File: config.mk
export PLATFORM = asap7
export DESIGN_NAME = fpu_arbiter_flat
export DESIGN_NICKNAME = d
export VERILOG_FILES = /design/src/rtl/fpu_arbiter_if.sv /design/src/rtl/fpu_arbiter.sv /design/src/flat_wrapper.sv
export SDC_FILE = /design/constraint.sdc
export NUM_CORES = 1
export LEC_CHECK = 0
export BUFFER_PORTS_ARGS = -buffer_cell BUFx3_ASAP7_75t_R
export CAP_MARGIN = 10
export CORE_MARGIN = 0.75
export CORE_UTILIZATION = 37
export CORNER = WC
export CTS_CLUSTER_DIAMETER = 10
export DETAILED_ROUTE_END_ITERATION = 10
export GPL_ROUTABILITY_DRIVEN = 0
export HOLD_SLACK_MARGIN = 5.0
export PLACE_DENSITY = 0.68
export SETUP_SLACK_MARGIN = 30.0
export SLEW_MARGIN = 20
export SYNTH_ARGS = -nofsm -noshare
export SYNTH_HDL_FRONTEND = slang
export SYNTH_SLANG_ARGS = --single-unit
File: constraint.sdc
# times in ps, capacitances in fF
create_clock -name clock -period 1080 [get_ports clock]
set_input_delay 162 -clock clock [delete_from_list [all_inputs] [get_ports clock]]
set_output_delay 162 -clock clock [all_outputs]
set_load 3 [all_outputs]
File: src/rtl/fpu_arbiter_if.sv
`timescale 1ns/1ps
`default_nettype none
// ============================================================================
// Module   : fpu_arbiter_if
// Brief    : Client request/response bus plus shared-FPU handshake bundle.
// Revision : 1.0
// ============================================================================
interface fpu_arbiter_if #(
    parameter int BITNESS    = 32,
    parameter int REQUESTERS = 4
);
    logic [REQUESTERS-1:0]         req_valid;
    logic [REQUESTERS-1:0]         req_ready;
    logic [REQUESTERS*BITNESS-1:0] req_data_a;
    logic [REQUESTERS*BITNESS-1:0] req_data_b;
    logic [REQUESTERS*4-1:0]       req_command;
    logic [REQUESTERS-1:0]         resp_valid;
    logic [REQUESTERS-1:0]         resp_ready;
    logic [BITNESS-1:0]            resp_result;
    logic                          resp_error;
    logic                          busy;
    logic [2:0]                    grant_id;
    logic                          fpu_input_rdy;
    logic                          fpu_input_ack;
    logic [BITNESS-1:0]            fpu_data_a;
    logic [BITNESS-1:0]            fpu_data_b;
    logic [3:0]                    fpu_command;
    logic                          fpu_output_rdy;
    logic                          fpu_output_ack;
    logic [BITNESS-1:0]            fpu_result;

    // Arbiter view
    modport slave (
        input  req_valid, req_data_a, req_data_b, req_command, resp_ready,
        input  fpu_input_ack, fpu_output_rdy, fpu_result,
        output req_ready, resp_valid, resp_result, resp_error, busy, grant_id,
        output fpu_input_rdy, fpu_data_a, fpu_data_b, fpu_command, fpu_output_ack
    );

    // Clients plus FPU view
    modport master (
        output req_valid, req_data_a, req_data_b, req_command, resp_ready,
        output fpu_input_ack, fpu_output_rdy, fpu_result,
        input  req_ready, resp_valid, resp_result, resp_error, busy, grant_id,
        input  fpu_input_rdy, fpu_data_a, fpu_data_b, fpu_command, fpu_output_ack
    );
endinterface
`default_nettype wire

File: src/rtl/fpu_arbiter.sv
`timescale 1ns/1ps
`default_nettype none
// ============================================================================
// Module   : fpu_arbiter
// Brief    : Round-robin sharing of one FPU among REQUESTERS clients, with a
//            watchdog that turns a hung FPU operation into an error response.
// Revision : 1.0
// ============================================================================
module fpu_arbiter #(
    parameter int BITNESS    = 32,
    parameter int REQUESTERS = 4,
    parameter int TIMEOUT    = 64
) (
    input  wire logic    clock,
    input  wire logic    reset,
    fpu_arbiter_if.slave bus
);
    localparam int WD_W = $clog2(TIMEOUT);

    typedef enum logic [1:0] {
        ST_IDLE    = 2'd0,
        ST_ISSUE   = 2'd1,
        ST_WAIT    = 2'd2,
        ST_RESPOND = 2'd3
    } state_t;

    state_t                r_state;
    logic [2:0]            r_ptr;
    logic [WD_W-1:0]       r_wdog;
    logic [REQUESTERS-1:0] r_gnt_oh;

    logic [2:0]            w_grant;
    logic                  w_any;
    logic [REQUESTERS-1:0] w_grant_oh;
    logic [BITNESS-1:0]    w_sel_a;
    logic [BITNESS-1:0]    w_sel_b;
    logic [3:0]            w_sel_cmd;

    // Scan from the lowest priority (ptr itself) upwards so the last hit is
    // the first requester after ptr in wrap-around order.
    always_comb begin
        w_grant = 3'd0;
        w_any   = 1'b0;
        for (int k = REQUESTERS; k >= 1; k--) begin
            for (int j = 0; j < REQUESTERS; j++) begin
                if (bus.req_valid[j] && (((int'(r_ptr) + k) % REQUESTERS) == j)) begin
                    w_grant = 3'(j);
                    w_any   = 1'b1;
                end
            end
        end
    end

    assign w_grant_oh = {{(REQUESTERS-1){1'b0}}, 1'b1} << w_grant;

    always_comb begin
        w_sel_a   = '0;
        w_sel_b   = '0;
        w_sel_cmd = '0;
        for (int j = 0; j < REQUESTERS; j++) begin
            if (w_grant == 3'(j)) begin
                w_sel_a   = bus.req_data_a[j*BITNESS +: BITNESS];
                w_sel_b   = bus.req_data_b[j*BITNESS +: BITNESS];
                w_sel_cmd = bus.req_command[j*4 +: 4];
            end
        end
    end

    always_ff @(posedge clock) begin
        if (reset) begin
            r_state            <= ST_IDLE;
            r_ptr              <= 3'(REQUESTERS - 1);
            r_wdog             <= '0;
            r_gnt_oh           <= '0;
            bus.req_ready      <= '0;
            bus.resp_valid     <= '0;
            bus.resp_result    <= '0;
            bus.resp_error     <= 1'b0;
            bus.busy           <= 1'b0;
            bus.grant_id       <= 3'd0;
            bus.fpu_input_rdy  <= 1'b0;
            bus.fpu_data_a     <= '0;
            bus.fpu_data_b     <= '0;
            bus.fpu_command    <= 4'd0;
            bus.fpu_output_ack <= 1'b0;
        end else begin
            bus.req_ready      <= '0;
            bus.fpu_output_ack <= 1'b0;
            case (r_state)
                ST_IDLE: begin
                    // A result left over from a timed-out operation is drained
                    // first; the ack already in flight keeps it to one pulse.
                    if (bus.fpu_output_rdy && !bus.fpu_output_ack) begin
                        bus.fpu_output_ack <= 1'b1;
                    end else if (w_any) begin
                        r_ptr             <= w_grant;
                        r_gnt_oh          <= w_grant_oh;
                        bus.grant_id      <= w_grant;
                        bus.req_ready     <= w_grant_oh;
                        bus.fpu_data_a    <= w_sel_a;
                        bus.fpu_data_b    <= w_sel_b;
                        bus.fpu_command   <= w_sel_cmd;
                        bus.fpu_input_rdy <= 1'b1;
                        bus.busy          <= 1'b1;
                        r_state           <= ST_ISSUE;
                    end
                end

                ST_ISSUE: begin
                    if (bus.fpu_input_ack) begin
                        bus.fpu_input_rdy <= 1'b0;
                        r_wdog            <= '0;
                        r_state           <= ST_WAIT;
                    end
                end

                ST_WAIT: begin
                    if (bus.fpu_output_rdy) begin
                        bus.resp_result    <= bus.fpu_result;
                        bus.resp_error     <= 1'b0;
                        bus.resp_valid     <= r_gnt_oh;
                        bus.fpu_output_ack <= 1'b1;
                        r_wdog             <= '0;
                        r_state            <= ST_RESPOND;
                    end else if (r_wdog == WD_W'(TIMEOUT - 1)) begin
                        bus.resp_result <= '0;
                        bus.resp_error  <= 1'b1;
                        bus.resp_valid  <= r_gnt_oh;
                        r_wdog          <= '0;
                        r_state         <= ST_RESPOND;
                    end else begin
                        r_wdog <= r_wdog + 1'b1;
                    end
                end

                ST_RESPOND: begin
                    if (|(bus.resp_ready & r_gnt_oh)) begin
                        bus.resp_valid <= '0;
                        bus.busy       <= 1'b0;
                        r_state        <= ST_IDLE;
                    end
                end

                default: begin
                    r_state <= ST_IDLE;
                end
            endcase
        end
    end
endmodule
`default_nettype wire

File: src/flat_wrapper.sv
// flat-port wrapper written by rule: the top's interface ports become plain ports
module fpu_arbiter_flat 
#(
    parameter int BITNESS    = 32,
    parameter int REQUESTERS = 4,
    parameter int TIMEOUT    = 64
)
  (clock, reset, bus_req_valid, bus_req_data_a, bus_req_data_b, bus_req_command, bus_resp_ready, bus_fpu_input_ack, bus_fpu_output_rdy, bus_fpu_result, bus_req_ready, bus_resp_valid, bus_resp_result, bus_resp_error, bus_busy, bus_grant_id, bus_fpu_input_rdy, bus_fpu_data_a, bus_fpu_data_b, bus_fpu_command, bus_fpu_output_ack);
  fpu_arbiter_if #(.BITNESS(BITNESS), .REQUESTERS(REQUESTERS)) bus_i ();
  input  wire logic clock;
  input  wire logic reset;
  input wire logic [$bits(bus_i.req_valid)-1:0] bus_req_valid;
  input wire logic [$bits(bus_i.req_data_a)-1:0] bus_req_data_a;
  input wire logic [$bits(bus_i.req_data_b)-1:0] bus_req_data_b;
  input wire logic [$bits(bus_i.req_command)-1:0] bus_req_command;
  input wire logic [$bits(bus_i.resp_ready)-1:0] bus_resp_ready;
  input wire logic [$bits(bus_i.fpu_input_ack)-1:0] bus_fpu_input_ack;
  input wire logic [$bits(bus_i.fpu_output_rdy)-1:0] bus_fpu_output_rdy;
  input wire logic [$bits(bus_i.fpu_result)-1:0] bus_fpu_result;
  output wire logic [$bits(bus_i.req_ready)-1:0] bus_req_ready;
  output wire logic [$bits(bus_i.resp_valid)-1:0] bus_resp_valid;
  output wire logic [$bits(bus_i.resp_result)-1:0] bus_resp_result;
  output wire logic [$bits(bus_i.resp_error)-1:0] bus_resp_error;
  output wire logic [$bits(bus_i.busy)-1:0] bus_busy;
  output wire logic [$bits(bus_i.grant_id)-1:0] bus_grant_id;
  output wire logic [$bits(bus_i.fpu_input_rdy)-1:0] bus_fpu_input_rdy;
  output wire logic [$bits(bus_i.fpu_data_a)-1:0] bus_fpu_data_a;
  output wire logic [$bits(bus_i.fpu_data_b)-1:0] bus_fpu_data_b;
  output wire logic [$bits(bus_i.fpu_command)-1:0] bus_fpu_command;
  output wire logic [$bits(bus_i.fpu_output_ack)-1:0] bus_fpu_output_ack;
  assign bus_i.req_valid = bus_req_valid;
  assign bus_i.req_data_a = bus_req_data_a;
  assign bus_i.req_data_b = bus_req_data_b;
  assign bus_i.req_command = bus_req_command;
  assign bus_i.resp_ready = bus_resp_ready;
  assign bus_i.fpu_input_ack = bus_fpu_input_ack;
  assign bus_i.fpu_output_rdy = bus_fpu_output_rdy;
  assign bus_i.fpu_result = bus_fpu_result;
  assign bus_req_ready = bus_i.req_ready;
  assign bus_resp_valid = bus_i.resp_valid;
  assign bus_resp_result = bus_i.resp_result;
  assign bus_resp_error = bus_i.resp_error;
  assign bus_busy = bus_i.busy;
  assign bus_grant_id = bus_i.grant_id;
  assign bus_fpu_input_rdy = bus_i.fpu_input_rdy;
  assign bus_fpu_data_a = bus_i.fpu_data_a;
  assign bus_fpu_data_b = bus_i.fpu_data_b;
  assign bus_fpu_command = bus_i.fpu_command;
  assign bus_fpu_output_ack = bus_i.fpu_output_ack;
  fpu_arbiter #(.BITNESS(BITNESS), .REQUESTERS(REQUESTERS), .TIMEOUT(TIMEOUT)) u_core (.clock(clock), .reset(reset), .bus(bus_i));
endmodule
# Yosys cells after proc, flatten, opt, wreduce, memory -nomap -nowiden

Index checks and enable logic that the tools add are counted.

Add/sub/neg operators: 5
Reduce and logical (&&, ||, !) cells: 42
Order comparisons: 0
Equality and inequality tests: 24
Shift-type cells: 1
Mux-type cells: 71
Multiply operators: 0
Div/mod/pow operators: 0
Bitwise gates (word level): 8

Operator list:

| kind                | count |
|---|---|
| $mux 32             | 10 |
| $logic_not 32->1    | 4 |
| $mux 2              | 20 |
| $mux 4              | 7 |
| $mux 1              | 25 |
| $eq 3x3->1 const B  | 8 |
| $mux 6              | 3 |
| $logic_and 1x1->1   | 17 |
| $eq 3x2->1 const B  | 4 |
| $pmux 6 s2          | 1 |
| $reduce_bool 2->1   | 5 |
| $eq 2x2->1 const B  | 4 |
| $pmux 2 s4          | 1 |
| $pmux 4 s2          | 1 |
| $reduce_and 4->1    | 2 |
| $reduce_or 2->1     | 4 |
| $reduce_or 4->1     | 2 |
| $add 6x1->6 const B | 1 |
| $eq 6x6->1 const B  | 1 |
| $pmux 1 s2          | 3 |
| $reduce_and 3->1    | 2 |
| $reduce_and 5->1    | 1 |
| $add 2x1->2 const B | 2 |
| $add 2x2->2 const B | 2 |
| other kinds (12)    | 21 |

Bits of input ports: 316
Output and inout bits: 115
Logic and storage cells: 166
Bits in latches: 0
Bits in read-only memories: 0
RAM bits: 0
Flip-flop bits (word level): 128
Memories: 0

# Longest topological paths before layout

Gate-level depths: netlist of the first run.

Word-level depth: 25
Gate-level depth with buffers: 7
Gate-level depth less buffers: 5

# Least setup slack after synthesis of the first run

No wires, ideal clock.

Kind: input to register
From: in bus_req_valid[1]
To: reg, netlist name u_core.bus.fpu_data_a[10]
Arrival: 457.3 ps
Path buffers: 2
Data required time: 1069.1 ps
Stages: 7
Setup time: 10.9 ps
Setup slack: 611.8 ps
Cells stage by stage: INVx1 OR3x1 BUFx3 BUFx2 OA211x2 AO221x1 AO222x2

Longest elaborated chain between the ends: 21
Elaborated cells between the ends (all ways): 43
Those cells by class: 3 x eq/ne; 34 x mux; 6 x reduce/logical

RTL lines:

| item                 | RTL line           | text |
|---|---|---|
| start, declared      | flat_wrapper.sv:12 | `input wire logic [$bits(bus_i.req_valid)-1:0] bus_req_valid;` |
| $logic_and 1x1->1    | fpu_arbiter.sv:46  | `if (bus.req_valid[j] && (((int'(r_ptr) + k) % REQUESTERS) == j)) begin` |
| $mux 1               | fpu_arbiter.sv:46  |  |
| $mux 2 (14 in a row) | fpu_arbiter.sv:46  |  |
| $logic_not 3->1      | fpu_arbiter.sv:61  | `if (w_grant == 3'(j)) begin` |
| $mux 32 (4 in a row) | fpu_arbiter.sv:61  |  |

Several ways; a longest one is shown, not always the timed one.
A chain may end at the register's enable or synchronous reset.

# Final worst setup path of the first run

From: reg u_core.r_ptr[0]
To: reg, netlist name u_core.bus.fpu_data_b[29]

Longest elaborated chain between the ends: 25
Elaborated cells between the ends (all ways): 84
Those cells by class: 4 x add/sub; 15 x eq/ne; 35 x mux; 4 x bitwise; 26 x reduce/logical

RTL lines:

| item                      | RTL line          | text |
|---|---|---|
| start, declared           | fpu_arbiter.sv:28 | `logic [2:0] r_ptr;` |
| start signal, assigned    | fpu_arbiter.sv:72 | `r_ptr <= 3'(REQUESTERS - 1);` |
| start signal, assigned    | fpu_arbiter.sv:96 | `r_ptr <= w_grant;` |
| $add 2x1->2               | fpu_arbiter.sv:46 |  |
| $reduce_or 2->1 (no line) | --                |  |
| $and 1x1->1 (no line)     | --                |  |
| $eq 3x2->1                | fpu_arbiter.sv:46 |  |
| $logic_and 1x1->1         | fpu_arbiter.sv:46 |  |
| $mux 1                    | fpu_arbiter.sv:46 |  |
| $mux 2 (14 in a row)      | fpu_arbiter.sv:46 |  |
| $logic_not 3->1           | fpu_arbiter.sv:61 |  |
| $mux 32 (4 in a row)      | fpu_arbiter.sv:61 |  |

Several ways; a longest one is shown, not always the timed one.

==> results of run 1 <==
## kinds of logic after synthesis
group	count (synthesis)	share of synthesized area [%]
AOI/OAI and AO/OA	550	44.5
buffers and inverters	329	13.4
other	1	0.0269
DFF	128	22.9
xor gates and xnor gates	1	0.0986
and+or+nand+nor	352	19.1
## flip-flops by register name (all words and copies together) (netlist names)
| name | cells |
|---|---|
| u_core.bus.resp_error | 1 |
| u_core.bus.grant_id | 2 |
| u_core.r_wdog | 6 |
| u_core.bus.fpu_data_b | 32 |
| u_core.bus.resp_valid | 4 |
| u_core.bus.fpu_input_rdy | 1 |
| u_core.r_gnt_oh | 4 |
| u_core.bus.fpu_output_ack | 1 |
| u_core.bus.busy | 1 |
| u_core.bus.fpu_command | 4 |
| u_core.bus.req_ready | 4 |
| u_core.r_state | 2 |
| u_core.r_ptr | 2 |
| u_core.bus.fpu_data_a | 32 |
| u_core.bus.resp_result | 32 |
## where the power goes
part           internal, mW  switching, mW
registers             0.143        0.00868
logic                 0.135          0.125
clock network        0.0983         0.0502
total                 0.376          0.184
## layer usage
layer	wire, um	vias to the layer above	GRT usage [%]
M6	0	0	0
M4	804	358	4.35
M1	-	5881	-
M2	1780	8285	27.5
M5	445	0	6.23
M7	0	-	0
M3	2410	1752	22.8
## worst paths after layout
| check | startpoint | to | slack (ps) | cells after the start |
|---|---|---|---|---|
| worst max register to register | u_core.r_ptr[0] | u_core.bus.fpu_data_b[29] | 264 | 7 |
| worst min register to register | u_core.bus.resp_valid[0] | u_core.bus.resp_valid[0] | 97 | 2 |
| worst min-delay path | reset | u_core.r_wdog[3] | 60 | 2 |
| worst max-delay path | u_core.r_ptr[0] | u_core.bus.fpu_data_b[29] | 264 | 7 |
## placed cells by master (no fill, tap or decap), types with 3 or more instances in the layout
cell      synthesis  routed
BUFx3             2     439
AND2x2          316     316
AO32x1          144     144
OA211x2         137     137
AO221x1         137     137
INVx1           135     132
DFFHQNx1        128     127
AO222x2          69      69
AO22x1           35      35
BUFx10            0      20
AO21x1           11      11
OR3x1             8       8
BUFx12f           5       8
BUFx16f           0       8
BUFx2           174       8
NAND2x1           7       7
OA21x2            6       6
AND3x1            6       6
AOI21x1           5       5
BUFx24            0       5
OR4x1             4       4
NOR2x1            4       4
INVx4             0       3
OR2x2             3       3
BUFx4f            2       3
INVx6             0       3
## metrics by stage
| step | power (mW) | hold slack, ps |
|---|---|---|
| final | 0.563 | 60.3 |
| after global routing | 0.579 | 51.1 |
| after CTS | 0.555 | 54.9 |
| after detailed placement | 0.409 | 96.4 |
| after global placement | 0.402 | 96.3 |
| after floorplan | 0.349 | 94.5 |
## area by class of cell
type	count	area share, %
multi-input cells	903	51.0
repair buffers	471	22.1
flip-flops and latches	128	18.4
clock buffers	26	3.05
inverters	137	3.03
well taps	154	2.21
clock inverters	5	0.244
tie cells	1	0.0215
==> impl_metrics.ini, run 1 <==
[layout]
final_util_pct = 46.7
seqCellArea_um2 = 37.4
final_nets = 1975
drive_above_1_share_pct = 62.5
area_growth_pct = 24.9
stdcell_count = 1825
fillCellCount = 2194
n_antenna_cell = 0
multi_input_area_um2 = 104
stdcell_area_um2 = 203

[routing]
drc = 0
wl_per_cell_um = 2.98
first_pass_iters = 5
wl_mm = 5.45
vias = 16300
drt.antenna.violating_nets = 0
drt_iter0_drc = 765
drt-vias-per-instance = 8.92

[clocking]
ctsHoldBuffers = 0
cts.sinks = 128
cts_tree = built
path_clk_slew_ps = 24
clockRootBuffer = BUFx4
cts_resized = 0
cts_setup_buffers = 0
clk_latency_ps = 129
cts_buffers = 17
clockBufferDepth = 2
htree_levels = 4

[grt]
grt_overflow = 0
grtUsageTotal_pct = 12.4
grt_max_degree = 138
grt_pass1_wl_mm = 8.00
grt_pass1_vias = 14300

[pwr]
power_leakage_nw = 2820
vdd_drop_max_mv = 1.09
p_per_area_nw_per_um2 = 2770

[placed_design]
dp_hpwl_mm = 3.65
portBuffers = 429
pre_cts_ws_ps = 311
placedCellCount = 1779
post_dp_cell_area_um2 = 192

[sta]
tns_ps = 0
rsz0062_at_grt = no
setup_viol = 0
worst_pin_slew_ps = 264
finalClockSkew_ps = 7.34
max_freq_mhz = 1220
finalCritPeriodShare_pct = 75.6
period_minus_slack_ps = 816
hold_viol_final = 0
finalMaxSlewViolations = 0
maxSlewHeadroom_pct = 17.6
timing.final.ws_setup_ps = 264

[setup_path]
slowest_delay_ps = 184
arrival_ps = 922
end_kind = flip-flop
path_delay_family = buffers and inverters
cp_max_fo = 48
path_buf_inv = 3
path_cells = INVx4 > BUFx16f > OR3x1 > AO32x1 > AND2x2 > BUFx3 > AO222x2
cp_slowest_cell = DFFHQNx3
worstPathRequired_ps = 1185
path_class = reg2reg
start_kind = flip-flop

[worst_hold_path]
hp-class = in2reg

[logic_synthesis]
synth_top_area_share_pct = 22.9
async_reset_ff_share_pct = 0
synth_top_cells_by_count = AND2x2, BUFx2, AO32x1
yosys.area.top_type = DFFHQNx1
synth_seq_cells = 128
synth_seq_area_share_pct = 22.9
ys_top_cells_by_area = DFFHQNx1, AND2x2, AO221x1
synth.most_common_cell = AND2x2
postSynthAreaPerCell_um2 = 0.120
synthDistinctLibCells = 34
synth_nets = 1677
synthFlopType = DFFHQNx1
yosysWarnings = 1
syn_inst = 1361
synth_area_um2 = 163

[floorplan]
dieWidth_um = 22.5
ios = 431
start_util_pct = 37.4
num_rows = 77
die-area_um2 = 505
dieHeight_um = 22.5
coreArea_um2 = 436

[outcome]
status = completed

[flow_run]
drv_cap = 0
Power figures use the tool's default switching activity.
==> run 2: changes to the inputs <==
==> constraint.sdc (replaced) <==
# times in ps, capacitances in fF
create_clock -name clock -period 805 [get_ports clock]
set_input_delay 120.75 -clock clock [delete_from_list [all_inputs] [get_ports clock]]
set_output_delay 120.75 -clock clock [all_outputs]
set_load 3 [all_outputs]
==> impl_metrics.ini, run 2 (same netlist as run 1, synthesis figures left out) <==
[clocking]
cts_tree = built
cts_buffers = 17
path_clk_slew_ps = 24
clockBufferDepth = 2
cts.sinks = 128
htree_levels = 4
ctsHoldBuffers = 0
cts_resized = 0
clk_latency_ps = 129
cts_setup_buffers = 0
clockRootBuffer = BUFx4

[floorplan]
ios = 431
dieWidth_um = 22.5
num_rows = 77
start_util_pct = 37.4
coreArea_um2 = 436
die-area_um2 = 505
dieHeight_um = 22.5

[sta]
finalClockSkew_ps = 6.94
finalMaxSlewViolations = 0
setup_viol = 0
worst_pin_slew_ps = 248
hold_viol_final = 0
max_freq_mhz = 1500
period_minus_slack_ps = 668
timing.final.ws_setup_ps = 137
tns_ps = 0
rsz0062_at_grt = no
maxSlewHeadroom_pct = 22.6
finalCritPeriodShare_pct = 83.0

[grt]
grt_pass1_wl_mm = 8.32
grt.m2_usage_pct = 28.9
grt_pass1_vias = 14600
grtUsagem3_pct = 24.1
use_m4_pct = 4.48
grt_max_degree = 101
grtUsageTotal_pct = 13.0
grt_overflow = 0
busiest_layer = M2

[routing]
drt.antenna.violating_nets = 0
drt-vias-per-instance = 8.99
drt_iter0_drc = 749
first_pass_iters = 5
wl_mm = 5.69
vias = 16400
drc = 0
wl_per_cell_um = 3.11

[pwr]
swShare_pct = 34.0
pwr-share-comb_pct = 47.4
vdd_drop_max_mv = 1.52
clkPwrFrac_pct = 25.6
p_int_uw = 487
power_leakage_nw = 2800
p_per_area_nw_per_um2 = 3680
seqPwrFrac_pct = 27.0
switchingPower_uw = 252

[setup_path]
worstPathRequired_ps = 925
end_kind = flip-flop
path_cells = BUFx2 > BUFx5 > BUFx16f > BUFx16f > AND2x2 > AO32x1 > AO221x1 > AO222x2
cp_max_fo = 51
arrival_ps = 788
path_delay_family = buffers and inverters
path_class = reg2reg
start_kind = flip-flop
cp_slowest_cell = DFFHQNx3
slowest_delay_ps = 117
regToRegSetupSlack_ps = 137
crit_top_cell = BUFx16f
path_buf_inv = 4

[layout]
final_cell_mix = BUFx3, AND2x2, AO32x1, OA211x2, AO221x1
final_common_cell = BUFx3
n_antenna_cell = 0
final_nets = 1975
seqCellArea_um2 = 37.4
drive_above_1_share_pct = 62.6
fillCellCount = 2219
multi_input_area_um2 = 104
largest_registers = u_core.bus.fpu_data_a x32, u_core.bus.fpu_data_b x32, u_core.bus.resp_result x32
area_growth_pct = 24.2

[placed_design]
portBuffers = 429
dp_hpwl_mm = 3.70
pre_cts_ws_ps = 166

[flow_run]
drv_cap = 0

[worst_hold_path]
hp-class = in2reg

[outcome]
status = completed
run 2: area by class of cell:
class                      count  area share (%)
clock buffer                  23            2.67
clock inverter                 9           0.570
inverter                     137            3.05
multi-input combinational    903            51.3
sequential                   128            18.5
tap                          154            2.22
tie                            1          0.0216
timing repair buffer         471            21.7
run 2: final timing paths:
path                                               start                       end  cells after the start
worst max register to register           u_core.r_ptr[0]  u_core.bus.fpu_data_b[6]                      8
worst max-delay path                     u_core.r_ptr[0]  u_core.bus.fpu_data_b[6]                      8
worst min register to register  u_core.bus.resp_valid[0]  u_core.bus.resp_valid[0]                      2
worst min-delay path                               reset          u_core.r_wdog[4]                      2
run 2: routing by layer:
layer	share of wire [%]	wire length [um]
M4	14	800
M6	0.16	9
M3	45	2560
M7	0	0
M2	33	1870
M5	7.8	445
run 2: metrics by stage:
stage / cell area [um2] / power (mW) / cells / util, % / hold slack, ps
global route: 202 / 0.765 / 1826 / 46.4 / 7.70
detailed placement: 193 / 0.547 / 1785 / 44.3 / 96.0
CTS: 199 / 0.735 / 1817 / 45.8 / 12.3
finish: 202 / 0.743 / 1826 / 46.4 / 20.7
global placement: 192 / 0.543 / 1779 / 44.0 / 95.4
floorplan: 163 / 0.467 / 1361 / - / 94.5
run 2: power by group through the flow:
stage,clock [mW],sequential (mW),combinational [mW]
after CTS,0.193,0.200,0.342
after global routing,0.199,0.201,0.365
final,0.190,0.200,0.352
after global placement,0,0.206,0.337
after floorplan,0,0.204,0.263
after detailed placement,0,0.206,0.341
==> run 3: changes to the inputs <==
--- a/config.mk
+++ b/config.mk
@@ -5,6 +5,7 @@
 export SDC_FILE = /design/constraint.sdc
 export NUM_CORES = 1
 export LEC_CHECK = 0
+export ABC_AREA = 1
 export BUFFER_PORTS_ARGS = -buffer_cell BUFx3_ASAP7_75t_R
 export CAP_MARGIN = 10
 export CORE_MARGIN = 0.75
@@ -14,7 +15,7 @@
 export DETAILED_ROUTE_END_ITERATION = 10
 export GPL_ROUTABILITY_DRIVEN = 0
 export HOLD_SLACK_MARGIN = 5.0
-export PLACE_DENSITY = 0.68
+export PLACE_DENSITY = 0.73
 export SETUP_SLACK_MARGIN = 30.0
 export SLEW_MARGIN = 20
 export SYNTH_ARGS = -nofsm -noshare
==> constraint.sdc (replaced) <==
# times in ps, capacitances in fF
create_clock -name clock -period 550 [get_ports clock]
set_input_delay 82.5 -clock clock [delete_from_list [all_inputs] [get_ports clock]]
set_output_delay 82.5 -clock clock [all_outputs]
set_load 3 [all_outputs]
==> impl_metrics.ini, run 3 <==
[layout]
drive_above_1_share_pct = 38.8
n_antenna_cell = 0
area_growth_pct = 45.3
final_common_cell = BUFx3
final_nets = 1911
fillCellCount = 1759
stdcell_area_um2 = 175
final_cell_mix = BUFx3, INVx1, OAI21x1, NAND2x1, DFFHQNx1
largest_registers = u_core.bus.fpu_data_a x32, u_core.bus.fpu_data_b x32, u_core.bus.resp_result x32

[floorplan]
ios = 431
num_rows = 66
dieHeight_um = 19.6
coreArea_um2 = 321
start_util_pct = 37.6
dieWidth_um = 19.6
die-area_um2 = 383

[grt]
grt_max_degree = 39
grt_pass1_wl_mm = 5.17
grtUsageTotal_pct = 10.6
grt_pass1_vias = 10700
grt_overflow = 0

[clocking]
clk_latency_ps = 122
path_clk_slew_ps = 25
htree_levels = 4
cts_tree = built
clockBufferDepth = 2
cts.sinks = 128
cts_buffers = 17
clockRootBuffer = BUFx4

[logic_synthesis]
synthFlopType = DFFHQNx1
yosysWarnings = 1
synth_top_area_share_pct = 30.9
synth_top_cells_by_count = INVx1, NAND2x1, OAI21x1
postSynthAreaPerCell_um2 = 0.107
ys_top_cells_by_area = DFFHQNx1, OAI21x1, NAND2x1
synth_seq_cells = 128
yosys.area.top_type = DFFHQNx1
synth_nets = 1445
async_reset_ff_share_pct = 0
synth.most_common_cell = INVx1
syn_inst = 1129
synth_area_um2 = 121
synthDistinctLibCells = 30
synth_seq_area_share_pct = 30.9

[sta]
maxSlewHeadroom_pct = 52.2
rsz0062_at_grt = yes
period_minus_slack_ps = 551
finalClockSkew_ps = 7.38
hold-worst-slack_ps = 11.9
finalMaxSlewViolations = 0
setup_viol = 3
hold_viol_final = 0
worst_pin_slew_ps = 153
timing.final.ws_setup_ps = -1.42
max_freq_mhz = 1810
finalCritPeriodShare_pct = 100

[outcome]
status = complete, but fails checks
failed_checks = setup timing

[worst_hold_path]
hp-class = in2reg

[pwr]
vdd_drop_max_mv = 4.19
p_int_mw = 1.13
seqPwrFrac_pct = 18.3
switchingPower_uw = 908
p_per_area_nw_per_um2 = 11700
power_leakage_nw = 2530
swShare_pct = 44.4
clkPwrFrac_pct = 12.8
pwr-share-comb_pct = 69.0

[routing]
wl_mm = 3.40
drt_iter0_drc = 133
vias = 10700
wl_per_cell_um = 1.96
drc = 0
drt.antenna.violating_nets = 0
drt-vias-per-instance = 6.15
first_pass_iters = 2

[placed_design]
portBuffers = 429
post_dp_cell_area_um2 = 163
pre_cts_ws_ps = -0.343
dp_hpwl_mm = 2.74

[setup_path]
path_class = reg2reg
start_kind = flip-flop
worstPathRequired_ps = 646
end_kind = flip-flop
arrival_ps = 647
cp_max_fo = 8

[flow_run]
drv_cap = 0
run 3: cell type report:
cell class,instances,area (um2),share of cell area [%]
inverter,282,12.5,7.12
multi-input combinational,653,66.8,38.1
clock buffer,24,5.37,3.06
timing repair buffer,512,48.8,27.8
tie,1,0.0437,0.0249
clock inverter,7,0.671,0.382
sequential,128,37.3,21.3
tap,132,3.85,2.19
run 3: worst paths after layout:
path | slack (ps) | cells after the start | startpoint | endpoint
setup / recovery | -1 | 16 | u_core.r_ptr[0] | u_core.bus.fpu_data_b[5]
hold reg to reg | 98 | 2 | u_core.bus.fpu_data_a[9] | u_core.bus.fpu_data_a[9]
hold / removal | 12 | 5 | bus_req_data_b[24] | u_core.bus.fpu_data_b[24]
setup reg to reg | -1 | 16 | u_core.r_ptr[0] | u_core.bus.fpu_data_b[5]
run 3: worst max-delay path, stage by stage, from the launching register on:
cell and delay (ps):
DFFHQNx1 81, BUFx6f 39, NOR2x2 25, NAND2x1 24, OA21x2 33, AO21x1 34
AO21x1 34, AOI21x1 27, INVx2 21, AOI21x1 31, BUFx6f 40, BUFx3 33
BUFx12f 25, NAND2x1 14, OAI21x1 15, NOR2x1 22, OAI21x1 19
run 3: power by group through the flow:
stage          sequential [mW]  clock (mW)  combinational, mW
4_1_cts                  0.374       0.265               1.35
6_report                 0.373       0.262               1.41
3_3_place_gp             0.381           0               1.24
2_1_floorplan            0.378           0              0.958
3_5_place_dp             0.382           0               1.25
5_1_grt                  0.377       0.272               1.48
run 3: logic make-up (layout without fill, tap and decap cells):
logic type | after synthesis | count (layout) | synth area share [%]
and+or+nand+nor | 339 | 339 | 24.9
DFF | 128 | 128 | 30.9
other | 1 | 1 | 0.0362
xor gates and xnor gates | 1 | 1 | 0.133
AOI/OAI and AO/OA | 313 | 313 | 29.5
buffers and inverters | 347 | 825 | 14.5
run 3: per-stage QoR:
stage	cells	utilization (%)	TNS (ps)	power (mW)
detailed placement	1675	50.7	-0.343	1.63
global route	1739	54.6	-834	2.13
finish	1739	54.6	-3.06	2.05
floorplan	1129	-	0	1.34
global placement	1675	50.7	0	1.62
CTS	1721	53.6	0	1.99
run 3: metal layers:
| layer | track usage (%) | routed length, um | up-vias |
|---|---|---|---|
| M5 | 5.01 | 280 | 2 |
| M2 | 21.3 | 1170 | 5308 |
| M3 | 19.9 | 1500 | 728 |
| M6 | 0 | 0 | 2 |
| M4 | 5.89 | 444 | 274 |
| M1 | - | - | 4373 |
| M7 | 0 | 0 | - |
run 3: timing repair:
item / 4_1_cts / 5_1_grt
pin swaps: 6 / 7
gates cloned: 3 / 4
resized for setup: 43 / 21
hold buffers: 1 / 0
hold endpoints to repair: 1 / 0
endpoints found under the setup margin: 73 / 75
setup buffers: 11 / 14
